`src/rtl/fpu_div_iter_pkg.sv`:
```
// Shared definitions for the iterative floating-point divider: FSM states,
// flag bit positions, field layout and the exponent-offset macro.
`ifndef FPU_XOFF
`define FPU_XOFF(nx) ((1 << ((nx) - 1)) - 1)
`endif

package fpu_div_iter_pkg;

    typedef enum logic [1:0] {
        ST_IDLE  = 2'd0,
        ST_DIV   = 2'd1,
        ST_ROUND = 2'd2,
        ST_DONE  = 2'd3
    } div_state_e;

    // Bit positions inside the 3-bit flags word {invalid, div_by_zero, inexact}
    localparam int FLAG_INVALID  = 2;
    localparam int FLAG_DIV_ZERO = 1;
    localparam int FLAG_INEXACT  = 0;

    localparam int FP_NX = 11;
    localparam int FP_NM = 23;

    typedef struct packed {
        logic             sign;
        logic [FP_NX-1:0] exp;
        logic [FP_NM-1:0] mant;
    } fp_fields_t;

endpackage

```
`src/rtl/fpu_div_iter_if.sv`:
```
// Operand/result handshake bundle for fpu_div_iter; the divider is the slave.
interface fpu_div_iter_if #(
    parameter int NX = 11,
    parameter int NM = 23
);
    localparam int N = NX + NM + 1;

    logic         in_valid;
    logic         in_ready;
    logic [N-1:0] a;
    logic [N-1:0] b;
    logic         out_valid;
    logic         out_ready;
    logic [N-1:0] res;
    logic [2:0]   flags;

    modport master (
        output in_valid, a, b, out_ready,
        input  in_ready, out_valid, res, flags
    );

    modport slave (
        input  in_valid, a, b, out_ready,
        output in_ready, out_valid, res, flags
    );
endinterface

```
`src/rtl/fpu_round_rne.sv`:
```
// Combinational normalise, round-to-nearest-even and exponent saturation
// applied to the raw quotient produced by the restoring divider.
module fpu_round_rne
    import fpu_div_iter_pkg::*;
#(
    parameter int NX = 11,
    parameter int NM = 23
) (
    input  logic                 sign,
    input  logic [NM+2:0]        quot,
    input  logic                 rem_nz,
    input  logic signed [NX+1:0] exp_in,
    output logic [NX+NM:0]       res,
    output logic [2:0]           flags
);

    localparam logic signed [NX+1:0] EXP_ONE  = (NX+2)'(1);
    localparam logic signed [NX+1:0] EXP_ZERO = (NX+2)'(0);
    localparam logic signed [NX+1:0] EXP_MAX  = (NX+2)'((1 << NX) - 1);

    logic [NM+2:0]        norm_s;
    logic signed [NX+1:0] exp_norm_s;
    logic signed [NX+1:0] exp_rnd_s;
    logic                 guard_s;
    logic                 sticky_s;
    logic                 round_up_s;
    logic [NM:0]          mant_sum_s;
    logic [NM-1:0]        mant_s;

    // Normalise, round and classify the final exponent
    always_comb begin
        norm_s     = quot;
        exp_norm_s = exp_in;
        res        = {(NX+NM+1){1'b0}};
        flags      = 3'b000;

        // Quotient lies in (0.5, 2); a clear MSB means one bit of headroom to remove
        if (quot[NM+2] == 1'b0) begin
            norm_s     = {quot[NM+1:0], 1'b0};
            exp_norm_s = exp_in - EXP_ONE;
        end else begin
            norm_s     = quot;
            exp_norm_s = exp_in;
        end

        guard_s    = norm_s[1];
        sticky_s   = norm_s[0] | rem_nz;
        round_up_s = guard_s & (sticky_s | norm_s[2]);
        mant_sum_s = {1'b0, norm_s[NM+1:2]} + {{NM{1'b0}}, round_up_s};

        if (mant_sum_s[NM]) begin
            mant_s    = {NM{1'b0}};
            exp_rnd_s = exp_norm_s + EXP_ONE;
        end else begin
            mant_s    = mant_sum_s[NM-1:0];
            exp_rnd_s = exp_norm_s;
        end

        if (exp_rnd_s >= EXP_MAX) begin
            res                 = {sign, {NX{1'b1}}, {NM{1'b0}}};
            flags[FLAG_INEXACT] = 1'b1;
        end else if (exp_rnd_s <= EXP_ZERO) begin
            res                 = {sign, {NX{1'b0}}, {NM{1'b0}}};
            flags[FLAG_INEXACT] = 1'b1;
        end else begin
            res                 = {sign, exp_rnd_s[NX-1:0], mant_s};
            flags[FLAG_INEXACT] = guard_s | sticky_s;
        end
    end

endmodule

```
`src/rtl/fpu_div_iter.sv`:
```
// Iterative floating-point divider: one restoring-division quotient bit per
// cycle, a single rounding cycle, and a hold-until-taken result stage.
module fpu_div_iter
    import fpu_div_iter_pkg::*;
#(
    parameter int NX = 11,
    parameter int NM = 23
) (
    input  logic         clk,
    input  logic         rst,
    fpu_div_iter_if.slave bus
);

    localparam int N    = NX + NM + 1;
    localparam int XOFF = `FPU_XOFF(NX);
    localparam int CW   = $clog2(NM + 3);

    localparam logic signed [NX+1:0] XOFF_S   = (NX+2)'(XOFF);
    localparam logic [CW-1:0]        CNT_LAST = CW'(NM + 2);
    localparam logic [CW-1:0]        CNT_ONE  = CW'(1);
    localparam logic [NX-1:0]        EXP_ONES = {NX{1'b1}};
    localparam logic [NX-1:0]        EXP_ZERO = {NX{1'b0}};
    localparam logic [NM-1:0]        MANT_ZERO = {NM{1'b0}};
    localparam logic [N-1:0]         QNAN_W   = {1'b0, EXP_ONES, {(NM-1){1'b0}}, 1'b1};

    div_state_e           state_r;
    logic                 in_ready_r;
    logic                 out_valid_r;
    logic [N-1:0]         res_r;
    logic [2:0]           flags_r;
    logic [CW-1:0]        cnt_r;
    logic signed [NX+1:0] exp_r;
    logic [NM+1:0]        rem_r;
    logic [NM:0]          dvs_r;
    logic [NM+2:0]        quot_r;
    logic                 sign_r;

    logic          a_sign_s, b_sign_s;
    logic [NX-1:0] a_exp_s, b_exp_s;
    logic [NM-1:0] a_mant_s, b_mant_s;
    logic          a_nan_s, a_inf_s, a_zero_s;
    logic          b_nan_s, b_inf_s, b_zero_s;
    logic          res_sign_s;
    logic          special_s;
    logic [N-1:0]  spec_res_s;
    logic [2:0]    spec_flags_s;
    logic          ge_s;
    logic [NM+1:0] rem_dif_s;
    logic [NM+1:0] rem_sel_s;
    logic [NM+1:0] rem_next_s;
    logic [N-1:0]  rnd_res_s;
    logic [2:0]    rnd_flags_s;

    assign {a_sign_s, a_exp_s, a_mant_s} = bus.a;
    assign {b_sign_s, b_exp_s, b_mant_s} = bus.b;

    assign a_nan_s  = (a_exp_s == EXP_ONES) && (a_mant_s != MANT_ZERO);
    assign a_inf_s  = (a_exp_s == EXP_ONES) && (a_mant_s == MANT_ZERO);
    assign a_zero_s = (a_exp_s == EXP_ZERO);
    assign b_nan_s  = (b_exp_s == EXP_ONES) && (b_mant_s != MANT_ZERO);
    assign b_inf_s  = (b_exp_s == EXP_ONES) && (b_mant_s == MANT_ZERO);
    assign b_zero_s = (b_exp_s == EXP_ZERO);
    assign res_sign_s = a_sign_s ^ b_sign_s;

    // Early-out results for NaN/Inf/zero operands (denormals count as zero)
    always_comb begin
        special_s    = 1'b1;
        spec_res_s   = {N{1'b0}};
        spec_flags_s = 3'b000;
        if (a_nan_s || b_nan_s || (a_zero_s && b_zero_s) || (a_inf_s && b_inf_s)) begin
            spec_res_s                 = QNAN_W;
            spec_flags_s[FLAG_INVALID] = 1'b1;
        end else if (a_inf_s) begin
            spec_res_s = {res_sign_s, EXP_ONES, MANT_ZERO};
        end else if (b_zero_s) begin
            spec_res_s                  = {res_sign_s, EXP_ONES, MANT_ZERO};
            spec_flags_s[FLAG_DIV_ZERO] = 1'b1;
        end else if (a_zero_s || b_inf_s) begin
            spec_res_s = {res_sign_s, EXP_ZERO, MANT_ZERO};
        end else begin
            special_s = 1'b0;
        end
    end

    // One restoring-division step: partial remainder stays below twice the divisor
    always_comb begin
        ge_s       = (rem_r >= {1'b0, dvs_r});
        rem_dif_s  = rem_r - {1'b0, dvs_r};
        if (ge_s) begin
            rem_sel_s = rem_dif_s;
        end else begin
            rem_sel_s = rem_r;
        end
        rem_next_s = rem_sel_s << 1'b1;
    end

    fpu_round_rne #(.NX(NX), .NM(NM)) u_round (
        .sign   (sign_r),
        .quot   (quot_r),
        .rem_nz (|rem_r),
        .exp_in (exp_r),
        .res    (rnd_res_s),
        .flags  (rnd_flags_s)
    );

    // Control FSM with the division datapath and registered handshake outputs
    always_ff @(posedge clk) begin
        if (rst) begin
            state_r     <= ST_IDLE;
            in_ready_r  <= 1'b1;
            out_valid_r <= 1'b0;
            res_r       <= {N{1'b0}};
            flags_r     <= 3'b000;
            cnt_r       <= {CW{1'b0}};
            exp_r       <= {(NX+2){1'b0}};
            rem_r       <= {(NM+2){1'b0}};
            dvs_r       <= {(NM+1){1'b0}};
            quot_r      <= {(NM+3){1'b0}};
            sign_r      <= 1'b0;
        end else begin
            case (state_r)
                ST_IDLE: begin
                    if (bus.in_valid && in_ready_r) begin
                        in_ready_r <= 1'b0;
                        sign_r     <= res_sign_s;
                        exp_r      <= $signed({2'b00, a_exp_s}) - $signed({2'b00, b_exp_s}) + XOFF_S;
                        rem_r      <= {1'b0, 1'b1, a_mant_s};
                        dvs_r      <= {1'b1, b_mant_s};
                        quot_r     <= {(NM+3){1'b0}};
                        cnt_r      <= {CW{1'b0}};
                        if (special_s) begin
                            state_r <= ST_DONE;
                            res_r   <= spec_res_s;
                            flags_r <= spec_flags_s;
                        end else begin
                            state_r <= ST_DIV;
                        end
                    end
                end
                ST_DIV: begin
                    rem_r  <= rem_next_s;
                    quot_r <= {quot_r[NM+1:0], ge_s};
                    cnt_r  <= cnt_r + CNT_ONE;
                    if (cnt_r == CNT_LAST) begin
                        state_r <= ST_ROUND;
                    end
                end
                ST_ROUND: begin
                    res_r   <= rnd_res_s;
                    flags_r <= rnd_flags_s;
                    cnt_r   <= {CW{1'b0}};
                    state_r <= ST_DONE;
                end
                ST_DONE: begin
                    // Result is presented one edge after entering DONE and held until taken
                    if (out_valid_r && bus.out_ready) begin
                        out_valid_r <= 1'b0;
                        in_ready_r  <= 1'b1;
                        state_r     <= ST_IDLE;
                    end else begin
                        out_valid_r <= 1'b1;
                    end
                end
                default: begin
                    state_r     <= ST_IDLE;
                    in_ready_r  <= 1'b1;
                    out_valid_r <= 1'b0;
                end
            endcase
        end
    end

    assign bus.in_ready  = in_ready_r;
    assign bus.out_valid = out_valid_r;
    assign bus.res       = res_r;
    assign bus.flags     = flags_r;

endmodule

```
`src/flat_wrapper.sv`:
```
// flat-port wrapper written by rule: the top's interface ports become plain ports
module fpu_div_iter_flat import fpu_div_iter_pkg::*;
#(
    parameter int NX = 11,
    parameter int NM = 23
)
  (clk, rst, bus_in_valid, bus_a, bus_b, bus_out_ready, bus_in_ready, bus_out_valid, bus_res, bus_flags);
  fpu_div_iter_if #(.NX(NX), .NM(NM)) bus_i ();
  input  logic clk;
  input  logic rst;
  input wire logic [$bits(bus_i.in_valid)-1:0] bus_in_valid;
  input wire logic [$bits(bus_i.a)-1:0] bus_a;
  input wire logic [$bits(bus_i.b)-1:0] bus_b;
  input wire logic [$bits(bus_i.out_ready)-1:0] bus_out_ready;
  output wire logic [$bits(bus_i.in_ready)-1:0] bus_in_ready;
  output wire logic [$bits(bus_i.out_valid)-1:0] bus_out_valid;
  output wire logic [$bits(bus_i.res)-1:0] bus_res;
  output wire logic [$bits(bus_i.flags)-1:0] bus_flags;
  assign bus_i.in_valid = bus_in_valid;
  assign bus_i.a = bus_a;
  assign bus_i.b = bus_b;
  assign bus_i.out_ready = bus_out_ready;
  assign bus_in_ready = bus_i.in_ready;
  assign bus_out_valid = bus_i.out_valid;
  assign bus_res = bus_i.res;
  assign bus_flags = bus_i.flags;
  fpu_div_iter #(.NX(NX), .NM(NM)) u_core (.clk(clk), .rst(rst), .bus(bus_i));
endmodule
```
`config.mk`:
```
export PLATFORM = asap7
export DESIGN_NAME = fpu_div_iter_flat
export DESIGN_NICKNAME = d
export VERILOG_FILES = /design/src/rtl/fpu_div_iter_pkg.sv /design/src/rtl/fpu_div_iter_if.sv /design/src/rtl/fpu_round_rne.sv /design/src/rtl/fpu_div_iter.sv /design/src/flat_wrapper.sv
export SDC_FILE = /design/constraint.sdc
export NUM_CORES = 1
export LEC_CHECK = 0
export BUFFER_PORTS_ARGS = -buffer_cell BUFx3_ASAP7_75t_R
export CAP_MARGIN = 20
export CORE_MARGIN = 3
export CORE_UTILIZATION = 50
export CORNER = TC
export DETAILED_ROUTE_END_ITERATION = 8
export GPL_ROUTABILITY_DRIVEN = 0
export GPL_TIMING_DRIVEN = 0
export PLACE_DENSITY = 0.71
export SYNTH_ARGS = -nofsm -noshare
export SYNTH_HDL_FRONTEND = slang
export SYNTH_SLANG_ARGS = --single-unit
```
`constraint.sdc`:
```
# times in ps, capacitances in fF
create_clock -name clk -period 1220 [get_ports clk]
set_input_delay 122 -clock clk [delete_from_list [all_inputs] [get_ports clk]]
set_output_delay 122 -clock clk [all_outputs]
set_load 2 [all_outputs]
```
* Word level (Yosys, flattened, before mapping)
Cells that the tools add are included.
** Word-level totals
- Bits in registers :: 136
- Logic and storage cells :: 108
- Bits of input ports :: 74
- Output and inout port bits :: 40
** Cells by class
- Muxes and demuxes :: 42
- Order comparisons :: 3
- Reductions and logical operators :: 30
- $add $sub $neg :: 7
- Bitwise operators :: 5
- Eq/ne operators :: 10
** Operator list (count)
- 35-bit 2-to-1 mux :: 6
- 35-bit one-hot mux with 2 select lines :: 1
- 34-bit 2-to-1 mux :: 2
- 26-bit one-hot mux with 2 select lines :: 1
- 25-bit 2-to-1 mux :: 2
- 25-bit one-hot mux with 2 select lines :: 1
- 23-bit logical NOT :: 2
- 23-bit nonzero test :: 2
- 13-bit 2-to-1 mux :: 2
- 26-bit 2-to-1 mux :: 1
- 25-bit by 24-bit >= comparator with 1-bit output :: 1
- 25-bit OR reduction :: 1
- 23-bit by 1-bit adder with 24-bit output :: 1
- 24-bit 2-to-1 mux :: 1
- 24-bit subtractor :: 1
- 23-bit 2-to-1 mux :: 1
- 11-bit == test (second input constant) :: 2
- 11-bit logical NOT :: 2
- 5-bit one-hot mux with 3 select lines :: 1
- 13-bit by 11-bit adder with 13-bit output (second input constant) :: 1
- 13-bit by 2-bit adder with 13-bit output (second input constant) :: 1
- 13-bit by 12-bit >= comparator with 1-bit output (second input constant) :: 1
- 13-bit by 1-bit <= comparator with 1-bit output (second input constant) :: 1
- 1-bit 2-to-1 mux :: 13
- 23 further kinds :: 49

* Longest topological paths before layout
Gate-level depths: netlist (run 1).
- Depth after elaboration :: 10
- Gate-level depth with buffers :: 18
- Mapped depth without buffers :: 17

* Cells and area by module
Synthesis (run 1) repeated with hierarchy kept, for this count alone.
** Second synthesis, totals
- Cells, all modules :: 1363
- Area total of the unflattened synthesis :: 164.185 sq um
** By module, submodules not included
- fpu_div_iter :: cells an instance 1038, area an instance 129.295 sq um, seq. area each 39.658 sq um, instances 1
- fpu_round_rne :: cells an instance 325, area an instance 34.890 sq um, seq. area each 0.000 sq um, instances 1

* Least setup slack after synthesis (run 1)
OpenSTA, ideal clock, no wires.
- Kind :: in2reg
- Start :: input bus_a[23]
- End :: register u_core.exp_r[12]
- Arrival :: 545.2 ps
- Path slack :: 657.7 ps
- Stages on the path :: 17
- Data required time :: 1202.8 ps
- Buffers on the path :: 0
- Setup time :: 17.2 ps
- Path through :: INVx1 > NAND2x1 > MAJx2 > MAJx2 > MAJx2 > FAx1 > INVx1 > FAx1 > XOR2x2 > XNOR2x2 > AND3x1 > NAND2x1 > OR3x1 > NAND2x1 > AND3x1 > AO21x1 > AND2x2
** On the way
- Cells in the longest elaborated chain, start to end :: 2
** RTL lines
- from (decl) :: RTL line flat_wrapper.sv:12 : input wire logic [$bits(bus_i.a)-1:0] bus_a;
- 11-bit by 11-bit subtractor with 12-bit output :: RTL line fpu_div_iter.sv:126 : exp_r <= $signed({2'b00, a_exp_s}) - $signed({2'b00, b_exp_s}) + XOFF_S;
- 13-bit by 11-bit adder with 13-bit output :: RTL line fpu_div_iter.sv:126
- to (signal assigned) :: RTL line fpu_div_iter.sv:115 : exp_r <= {(NX+2){1'b0}};
- to (signal assigned) :: RTL line fpu_div_iter.sv:126
- to (decl) :: RTL line fpu_div_iter.sv:32 : logic signed [NX+1:0] exp_r;
No other way between the ends.
A chain may end at the register's enable or synchronous reset.

* Final worst setup path (run 1)
- Start :: register u_core.rem_r[0]
- End :: register u_core.rem_r[17]
** On the way
- Cells in the longest elaborated chain, start to end :: 3
- Elaborated cells on any way between the ends :: 4
- Those cells by class :: add/sub: 1; order compare: 1; mux: 2
** RTL lines
- from (decl) :: RTL line fpu_div_iter.sv:33 : logic [NM+1:0] rem_r;
- from (signal assigned) :: RTL line fpu_div_iter.sv:116 : rem_r <= {(NM+2){1'b0}};
- from (signal assigned) :: RTL line fpu_div_iter.sv:127 : rem_r <= {1'b0, 1'b1, a_mant_s};
- from (signal assigned) :: RTL line fpu_div_iter.sv:141 : rem_r <= rem_next_s;
- 24-bit subtractor / 25-bit by 24-bit >= comparator with 1-bit output (equally long branches) :: RTL line fpu_div_iter.sv:88, fpu_div_iter.sv:87
- 24-bit 2-to-1 mux (*) :: RTL line fpu_div_iter.sv:89 : if (ge_s) begin
- 25-bit one-hot mux with 2 select lines (*) :: RTL line fpu_div_iter.sv:121 : case (state_r)
Every way passes the cells marked *; elsewhere a longest branch is shown, timed or not.

==> results of run 1 <==
==> area by class of cell <==
| cell class | instances | area [sq um] | area share |
|---|---|---|---|
| Clock inverter | 4 | 0.598 | 0.00360 |
| Timing Repair Buffer | 113 | 9.89 | 0.0595 |
| Inverter | 119 | 5.22 | 0.0314 |
| Buffer | 80 | 6.53 | 0.0393 |
| Multi-Input combinational cell | 838 | 94.9 | 0.571 |
| Tap cell | 124 | 3.62 | 0.0218 |
| Sequential cell | 136 | 39.7 | 0.239 |
| Clock buffer | 27 | 5.70 | 0.0343 |
==> power by group through the flow <==
| stage | clock [uW] | combinational (uW) | sequential, uW |
|---|---|---|---|
| detailed placement | 0 | 309 | 181 |
| global placement | 0 | 307 | 180 |
| global route | 161 | 323 | 177 |
| CTS | 156 | 310 | 176 |
| finish | 155 | 311 | 177 |
| floorplan | 0 | 266 | 178 |
==> Yosys cell counts, drive strengths merged (2+ instances only) <==
cell / count / area share
AO33: 2 / 0.0020
AND2: 107 / 0.068
NOR3: 3 / 0.0033
OR3: 53 / 0.032
OA211: 62 / 0.049
MAJ: 28 / 0.025
AO221: 5 / 0.0050
INV: 119 / 0.036
OA31: 4 / 0.0060
AO21: 69 / 0.041
FA: 5 / 0.0070
NAND3: 8 / 0.011
OAI22: 39 / 0.039
OAI21: 35 / 0.028
AO32: 20 / 0.016
AND4: 25 / 0.017
OA21: 53 / 0.037
BUF: 80 / 0.045
NOR2: 21 / 0.013
AOI211: 15 / 0.018
AND5: 8 / 0.0064
XOR2: 15 / 0.016
OR4: 19 / 0.013
AND3: 33 / 0.020
AOI22: 2 / 0.0020
NAND2: 66 / 0.039
AOI21: 17 / 0.014
DFFHQN: 136 / 0.27
OR2: 24 / 0.014
OR5: 13 / 0.010
AO31: 2 / 0.0032
AO22: 6 / 0.0054
XNOR2: 76 / 0.083
==> cell families after synthesis <==
logic type	synth area share
AO/OA/AOI/OAI	0.269
XOR/XNOR	0.0998
adder cells (fa/ha/maj)	0.0321
buffers and inverters	0.0803
flip-flops	0.271
AND/OR/NAND/NOR	0.248
==> critical path: cells and delay by family, from the launching register on <==
kind	cells	cell delay, ps
compound gates	9	271
buf+inv	4	121
fa+ha+maj	3	105
flops	1	62
simple gates	2	50
==> metal layers <==
layer | vias up | global-route usage
M4 | 83 | 0.0338
M5 | 0 | 0.0243
M3 | 620 | 0.158
M7 | - | 0
M2 | 6161 | 0.174
M1 | 4382 | -
M6 | 0 | 0
==> how the worst min path moves through the flow <==
stage / end / slack [ps]
floorplan: u_core.bus.res[0] / 56
global placement: u_core.bus.out_valid / 58
detailed placement: u_core.bus.res[0] / 58
CTS: u_core.bus.res[0] / 59
global route: u_core.rem_r[0] / 58
finish: u_core.bus.out_valid / 58
==> sequential cells by signal, summed over array words and instances, names as in the netlist <==
register / count
u_core.dvs_r: 24
u_core.sign_r: 1
u_core.exp_r: 13
u_core.bus.res: 35
u_core.cnt_r: 5
u_core.bus.flags: 3
u_core.quot_r: 26
u_core.rem_r: 25
u_core.bus.in_ready: 1
u_core.state_r: 2
u_core.bus.out_valid: 1
==> through the flow <==
stage | total power [uW] | std cells | worst slack [ps]
after floorplan | 444 | 1173 | 658
after global placement | 487 | 1410 | 595
after detailed placement | 490 | 1410 | 596
after CTS | 642 | 1441 | 601
after global routing | 661 | 1441 | 580
final | 643 | 1441 | 596
==> flow_summary.ini, run 1 <==
[status]
status = finished, final reports clean

[clock_tree]
clock_latency_ps = 86
ctsResizeCount = 0
clockBufferDepth = 2
cts_made_buffers = 17
clock_sinks = 136
post-cts-setup-buffers = 0
root_buffer = BUFx4
cts_tree = done
holdBufCountCts = 0
path_clk_slew_ps = 16
cts_max_level = 4

[route]
drtAntennaViolNets = 0
dr.pass1.iters = 4
totalWireLength_um = 3620
vias = 11200
drtIter0Drc = 291
via_per_inst = 7.80
top_layer_used = M5
wl_m4_um = 432
wl_m2_um = 1340
drc = 0
wl_m3_um = 1720
wire_per_inst_um = 2.51

[floorplan]
rows = 62
chipHeight_um = 23.1
coreArea_sq_um = 286
start_util = 0.512
chipWidth_um = 23.1
num_io_pins = 114
fp.dieArea_sq_um = 534

[synthesis]
syn_inst = 1173
syn_nets = 1252
yosysUniqueCellTypes = 47
synth_flop_cell = DFFHQNx1
netlist_area_sq_um = 146
synth_seq_cells = 136
synthArstFlopShare = 0
ys_seq_area_frac = 0.271
yosys_warnings = 1
syn_avg_cell_area_sq_um = 0.125

[flow_run]
drv_cap = 0

[critical_path]
r2r_start = u_core.rem_r[0]
startpoint = u_core.rem_r[0]
slowest_delay_ps = 62
cpMaxStageDelayCell = DFFHQNx1
worstSetupPathType = reg -> reg
worstPathRequired_ps = 1297
cp_cell_sequence = INVx1 > NOR2x1 > FAx1 > INVx1 > FAx1 > MAJx2 > OA211x2 > OA31x2 > OA31x2 > OA211x2 > OA31x2 > OA211x2 > AO21x1 > BUFx2 > BUFx2 > AOI211x1 > OR3x1 > OA211x2
crit_arrival_ps = 700
rr_worst_depth = 18
crit_path_max_fanout = 10
cp_common_cell = OA211x2
endpoint = u_core.rem_r[17]
startpoint_type = flip-flop
r2r_setup_slack_ps = 596
r2r_end = u_core.rem_r[17]
endpoint_kind = flip-flop

[grt]
grt_pass1_wl_um = 5470
overflow = 0
grt_max_degree = 17
grt_pass1_vias = 10100
grt_use_total = 0.0802

[timing]
fmax_mhz = 1600
hold_viol = 0
setup-tns-final_ps = 0
slew_violations = 0
min_period_over_period = 0.511
rsz0062_at_grt = false
clock_skew_ps = 6.38
setup_viol = 0
slew_headroom = 0.711
period_minus_slack_ps = 624
holdWs_ps = 58.4
tightest_slew_ps = 92.4

[cells_and_area]
final_common_cell = DFFHQNx1
layout-drive-gt1-share = 0.458
utilization = 0.582
finalNetCount = 1384
syn_to_final_growth_pct = 13.5
antenna_cells = 0
nFillCells = 1565
finish.instance_area_sq_um = 166
final_cell_mix = DFFHQNx1 (136), INVx1 (118), BUFx3 (114), AND2x2 (96), XNOR2x2 (75)

[pwr]
powerDensity_nw_per_um2 = 3870
combPwrFrac = 0.484
seq_power_share = 0.275
p_sw_frac = 0.360
clkPwrFrac = 0.242
intPower_uw = 412
power.switching_uw = 231
p_leak_uw = 0.156
vdd_ir_drop_max_mv = 1.24

[placement]
placed_area_sq_um = 160
io_buffers = 113
dp.final_hpwl_um = 2900

[hold_path]
min_from = u_core.bus.out_valid
min_path_cells = 1
hp-class = reg -> reg
No activity file was read; power rests on OpenSTA's default activity.
==> run 2: changes to the inputs <==
Settings changed: ABC_AREA set to 1, PLACE_DENSITY 0.71 to 0.73.
Clock period 1220 ps to 510 ps, I/O delays scaled along.
==> run 2 against run 1 <==
  * Critical path depth increased by 1
  * Sequential share of layout area decreased by 2.1 points
  * Total power rose to 4.1 times the previous value
  * Die area increased by 5.5%
  * Clock-buffer cell count is 2 lower
  * First-iteration DRC count down 14%
  * Global-route usage fell by 0.22 points
  * Critical endpoint is now u_core.bus.res[28]
  * Largest power group unchanged
  * Highest routed layer unchanged
==> flow_summary.ini, run 2 <==
[pwr]
powerDensity_nw_per_um2 = 14500
p_total_uw = 2640
vdd_ir_drop_max_mv = 6.00
combPwrFrac = 0.635
seq_power_share = 0.215
p_sw_frac = 0.431
power.switching_uw = 1140
clkPwrFrac = 0.151
intPower_uw = 1500
p_leak_uw = 0.163

[cells_and_area]
finish.instance_area_sq_um = 182
antenna_cells = 0
syn_to_final_growth_pct = 15.9
finalNetCount = 1613
layout-drive-gt1-share = 0.368
utilization = 0.597
final_cell_mix = INVx1 (184), NAND2x1 (152), DFFHQNx1 (136), BUFx3 (133), AO21x1 (122)
largest_reg_flops = 35
final_common_cell = INVx1

[floorplan]
chipWidth_um = 23.7
coreArea_sq_um = 305
start_util = 0.515
num_io_pins = 114
fp.dieArea_sq_um = 563
rows = 64
chipHeight_um = 23.7

[critical_path]
worstPathRequired_ps = 587
startpoint = u_core.quot_r[25]
cpMaxStageDelayCell = DFFHQNx1
endpoint_kind = flip-flop
path_buf_inv = 4
worstSetupPathType = reg -> reg
r2r_setup_slack_ps = 0.8
cp_cell_sequence = INVx3 > BUFx6f > NAND2x1 > NAND2x1 > NAND2x1 > NOR2x1 > NAND2x1 > NOR2x2 > NAND2x2 > NOR3x2 > NAND2x2 > INVx2 > NAND2x2 > XNOR2x2 > AND2x2 > INVx2 > NOR2x1 > NAND2x1 > AOI21x1
r2r_start = u_core.quot_r[25]
rr_worst_depth = 19
r2r_end = u_core.bus.res[28]
cp_common_cell = NAND2x1
crit_path_max_fanout = 10
worst-path-stages = 19
slowest_delay_ps = 70
crit_arrival_ps = 586
endpoint = u_core.bus.res[28]
crit_family = simple AND/OR/NAND/NOR gates
startpoint_type = flip-flop

[timing]
rsz0062_at_grt = true
holdWs_ps = 4.23
fmax_mhz = 1960
slew_violations = 0
tightest_slew_ps = 97.0
min_period_over_period = 0.998
slew_headroom = 0.697
period_minus_slack_ps = 509
setup_viol = 0
hold_viol = 0
clock_skew_ps = 6.57

[synthesis]
yosys-top-cells-area = DFFHQNx1 (25%), NAND2x1 (8.5%), AOI21x1 (7.3%), AO21x1 (6.8%), NOR2x1 (5.5%)
syn_avg_cell_area_sq_um = 0.117
netlist_area_sq_um = 157
yosys-top-cells-count = INVx1 (184), NAND2x1 (152), DFFHQNx1 (136)
synth_seq_cells = 136
synthArstFlopShare = 0
synth_comb_area_leader = simple AND/OR/NAND/NOR gates
synth_compound_area_frac = 0.274
synth_top_area_share = 0.252
ys_seq_area_frac = 0.252
synth-adder-area-share = 0.00899
syn_inst = 1342
yosys_warnings = 1
synthXorXnorAreaFrac = 0.0928
yosys.area_share.simple = 0.285
yosysUniqueCellTypes = 40
syn_nets = 1421
synth_flop_cell = DFFHQNx1
synth_area_leader_cell = DFFHQNx1
synth.most_common_cell = INVx1

[placement]
placed_area_sq_um = 171
io_buffers = 113
dp.final_hpwl_um = 3020

[clock_tree]
clockBufferDepth = 2
cts_tree = done
root_buffer = BUFx4
cts_max_level = 4
clock_latency_ps = 87
path_clk_slew_ps = 16
clock_sinks = 136
cts_made_buffers = 17

[route]
via_per_inst = 7.14
vias = 12000
dr.pass1.iters = 4
drtIter0Drc = 249
wire_per_inst_um = 2.21
totalWireLength_um = 3700
drtAntennaViolNets = 0
drc = 0

[grt]
grt_pass1_vias = 10900
grt_max_degree = 17
grt_use_total = 0.0780
overflow = 0
grt_pass1_wl_um = 5690

[hold_path]
hp-class = in -> reg

[flow_run]
drv_cap = 0

[status]
status = finished, final reports clean
run 2: cell types whose count changed in the layout (fill, tap and decap cells not counted), sizes merged, moves of 35 or more:
cell / delta
NAND2: +94
NOR2: +86
AOI21: +81
INV: +72
AO21: +53
OA211: -48
BUF: +40
OR3: -38
OAI22: -35
run 2: how the worst min path moves through the flow:
stage	endpoint	startpoint	slack, ps	cells past startpoint
final	u_core.dvs_r[12]	bus_b[12]	4	3
after global routing	u_core.dvs_r[9]	bus_b[9]	0.1	3
after CTS	u_core.dvs_r[1]	bus_b[1]	0.7	3
after detailed placement	u_core.sign_r	u_core.sign_r	57	1
after global placement	u_core.sign_r	u_core.sign_r	56	1
after floorplan	u_core.sign_r	u_core.sign_r	54	1
run 2: layer usage:
metal / wire (um) / vias up / GRT usage
M5: 140 / 0 / 0.0229
M2: 1490 / 6381 / 0.185
M4: 436 / 78 / 0.0301
M1: - / 4814 / -
M7: 0 / - / 0
M3: 1640 / 681 / 0.142
M6: 0 / 0 / 0
run 2: power by group through the flow:
| stage | sequential [uW] | combinational [uW] | clock [uW] |
|---|---|---|---|
| after floorplan | 564 | 1420 | 0 |
| after global placement | 577 | 1630 | 0 |
| after detailed placement | 578 | 1640 | 0 |
| after CTS | 566 | 1660 | 400 |
| after global routing | 573 | 1750 | 410 |
| final | 567 | 1680 | 398 |
run 2: cell type report:
cell class	instances	area, sq um
clock buffer	25	5.93
inverter	187	8.24
clock inverter	7	0.685
sequential	136	39.7
tap	128	3.73
buffer	62	5.54
multi-input combinational	957	104
fill	1666	123
timing repair buffer	173	14.6
run 2: repair_timing:
| item | in CTS | in global routing |
|---|---|---|
| gates resized for setup | 0 | 6 |
| gates cloned | 0 | 1 |
| hold buffers | 38 | 4 |
| hold endpoints to repair | 38 | 4 |
| pin swaps | 5 | 7 |
| setup buffers | 6 | 11 |
| setup endpoints to repair | 25 | 50 |
run 2: worst register-to-register path, stage by stage (launching register included):
cell and delay [ps]:
DFFHQNx1 70, INVx3 23, BUFx6f 30, NAND2x1 16, NAND2x1 18, NAND2x1 21
NOR2x1 20, NAND2x1 23, NOR2x2 19, NAND2x2 22, NOR3x2 25, NAND2x2 24
INVx2 18, NAND2x2 18, XNOR2x2 41, AND2x2 30, INVx2 17, NOR2x1 29
NAND2x1 24, AOI21x1 14
run 2: stage by stage:
stage / setup WS, ps / std cells / setup TNS (ps)
after floorplan: 29.8 / 1342 / 0
after global placement: -9.32 / 1583 / -119
after detailed placement: -16.2 / 1583 / -243
after CTS: 0.275 / 1659 / 0
after global routing: -17.3 / 1675 / -359
final: 0.808 / 1675 / 0
run 2: logic make-up after synthesis:
group,count (synthesis)
AO/OA/AOI/OAI,403
XOR/XNOR,91
adder cells (fa/ha/maj),8
buffers and inverters,249
flip-flops,136
AND/OR/NAND/NOR,455
==> run 3: changes to the inputs <==
Clock period 510 ps to 410 ps, I/O delays scaled along.
==> run 3 against run 2 <==
  * The run now ends with setup timing unresolved
  * Non-clock buffer count grew 99
  * Flip-flop and latch count is the same
  * Combinational power grew 46%
  * First-iteration DRC count shrank 18%
  * Routed wire length grew 6.2%
  * Largest power group unchanged
  * Critical path depth grew 1
==> flow_summary.ini, run 3 (synthesis results as in run 2) <==
[status]
status = finished, violations left
violations = setup timing

[route]
wl_m3_um = 1790
dr.pass1.iters = 4
drtIter0Drc = 203
wire_per_inst_um = 2.22
via_per_inst = 7.08
drtAntennaViolNets = 0
drc = 0
totalWireLength_um = 3930
vias = 12600
wl_m2_um = 1510
wl_m4_um = 484

[floorplan]
fp.dieArea_sq_um = 563
coreArea_sq_um = 305
chipWidth_um = 23.7
num_io_pins = 114
start_util = 0.515
rows = 64
chipHeight_um = 23.7

[clock_tree]
cts_max_level = 4
cts_tree = done
clockBufferDepth = 2
cts_made_buffers = 17
root_buffer = BUFx4
clock_sinks = 136
clock_latency_ps = 86
path_clk_slew_ps = 17

[grt]
busiest_layer = M2
grt_pass1_vias = 11500
use_m2 = 0.191
grt_pass1_wl_um = 6020
grt_max_degree = 17
use_m3 = 0.156
m4_usage = 0.0317
grt_use_total = 0.0826
overflow = 0

[cells_and_area]
largest_reg_flops = 35
final_cell_mix = BUFx3 (175), INVx1 (174), NAND2x1 (143), DFFHQNx1 (136), BUFx2 (129)
syn_to_final_growth_pct = 23.1
layout-drive-gt1-share = 0.422
antenna_cells = 0
final_common_cell = BUFx3
finalNetCount = 1712

[critical_path]
worstSetupPathType = reg -> reg
startpoint_type = flip-flop
worstPathRequired_ps = 479
crit_arrival_ps = 562
crit_path_max_fanout = 7
endpoint_kind = flip-flop

[pwr]
vdd_ir_drop_max_mv = 8.29
p_leak_uw = 0.180
powerDensity_nw_per_um2 = 18600

[timing]
setup-tns-final_ps = -3080
hold_viol = 0
clock_skew_ps = 6.17
slew_headroom = 0.633
fmax_mhz = 2030
setup_viol = 60
setup_slack_ps = -83.0
tightest_slew_ps = 117
period_minus_slack_ps = 493
rsz0062_at_grt = true
holdWs_ps = 3.74
slew_violations = 0
min_period_over_period = 1.20

[hold_path]
hp-class = in -> reg

[placement]
dp.final_hpwl_um = 3060
io_buffers = 113
place_ws_ps = -113

[flow_run]
drv_cap = 0
[run 3: layer usage]
layer  vias up  part of all wire
M1        5009                 -
M2        6745              0.38
M3         701              0.45
M4         102              0.12
M5           2             0.037
M6           2                 0
M7           -           0.00076
[run 3: final timing paths]
check | endpoint | slack, ps | from | depth (start not counted)
min | u_core.dvs_r[4] | 4 | bus_b[4] | 3
max reg2reg | u_core.bus.res[9] | -83 | u_core.quot_r[25] | 20
max | u_core.bus.res[9] | -83 | u_core.quot_r[25] | 20
min reg2reg | u_core.sign_r | 56 | u_core.sign_r | 1
[run 3: critical path, stage by stage, from the launching register on]
cell	delay [ps]
DFFHQNx1	58
BUFx3	28
INVx5	16
BUFx12f	23
NAND2x1	12
NAND2x1	15
NAND2x1	18
NOR2x1	19
NAND2x1	23
NOR2x2	18
NAND2x2	18
NOR3x2	22
BUFx3	25
XNOR2x2	32
AND2x4	23
NAND3x2	17
NOR2x2	20
NOR2x2	26
BUFx6f	29
NAND3x1	13
AOI21x1	14
[run 3: stage by stage]
step                power [uW]  utilization  area (sq um)  std cells
global placement          2810        0.563           172       1583
finish                    3610        0.634           194       1773
detailed placement        2830        0.563           172       1583
floorplan                 2540            -           158       1342
CTS                       3560        0.628           192       1756
global route              3730        0.634           194       1773
[run 3: cell type report]
cell class | instances | area, sq um
inverter | 187 | 8.56
sequential | 136 | 39.7
fill | 1661 | 112
buffer | 62 | 6.52
multi-input combinational | 957 | 105
timing repair buffer | 272 | 23.9
clock buffer | 29 | 5.72
clock inverter | 2 | 0.146
tap | 128 | 3.73
[run 3: power by group]
| part | internal (uW) | total [uW] | switching (uW) |
|---|---|---|---|
| sequential | 597 | 706 | 108 |
| clock | 287 | 445 | 158 |
| combinational | 1220 | 2460 | 1240 |
| total | 2100 | 3610 | 1510 |
[run 3: repair_timing]
action | 4_1_cts | 5_1_grt
endpoints found under the hold margin | 45 | 2
cloned | 9 | 0
resized for setup | 55 | 6
hold buffers | 77 | 2
pin swaps | 63 | 39
endpoints found under the setup margin | 64 | 64
setup buffers | 56 | 15
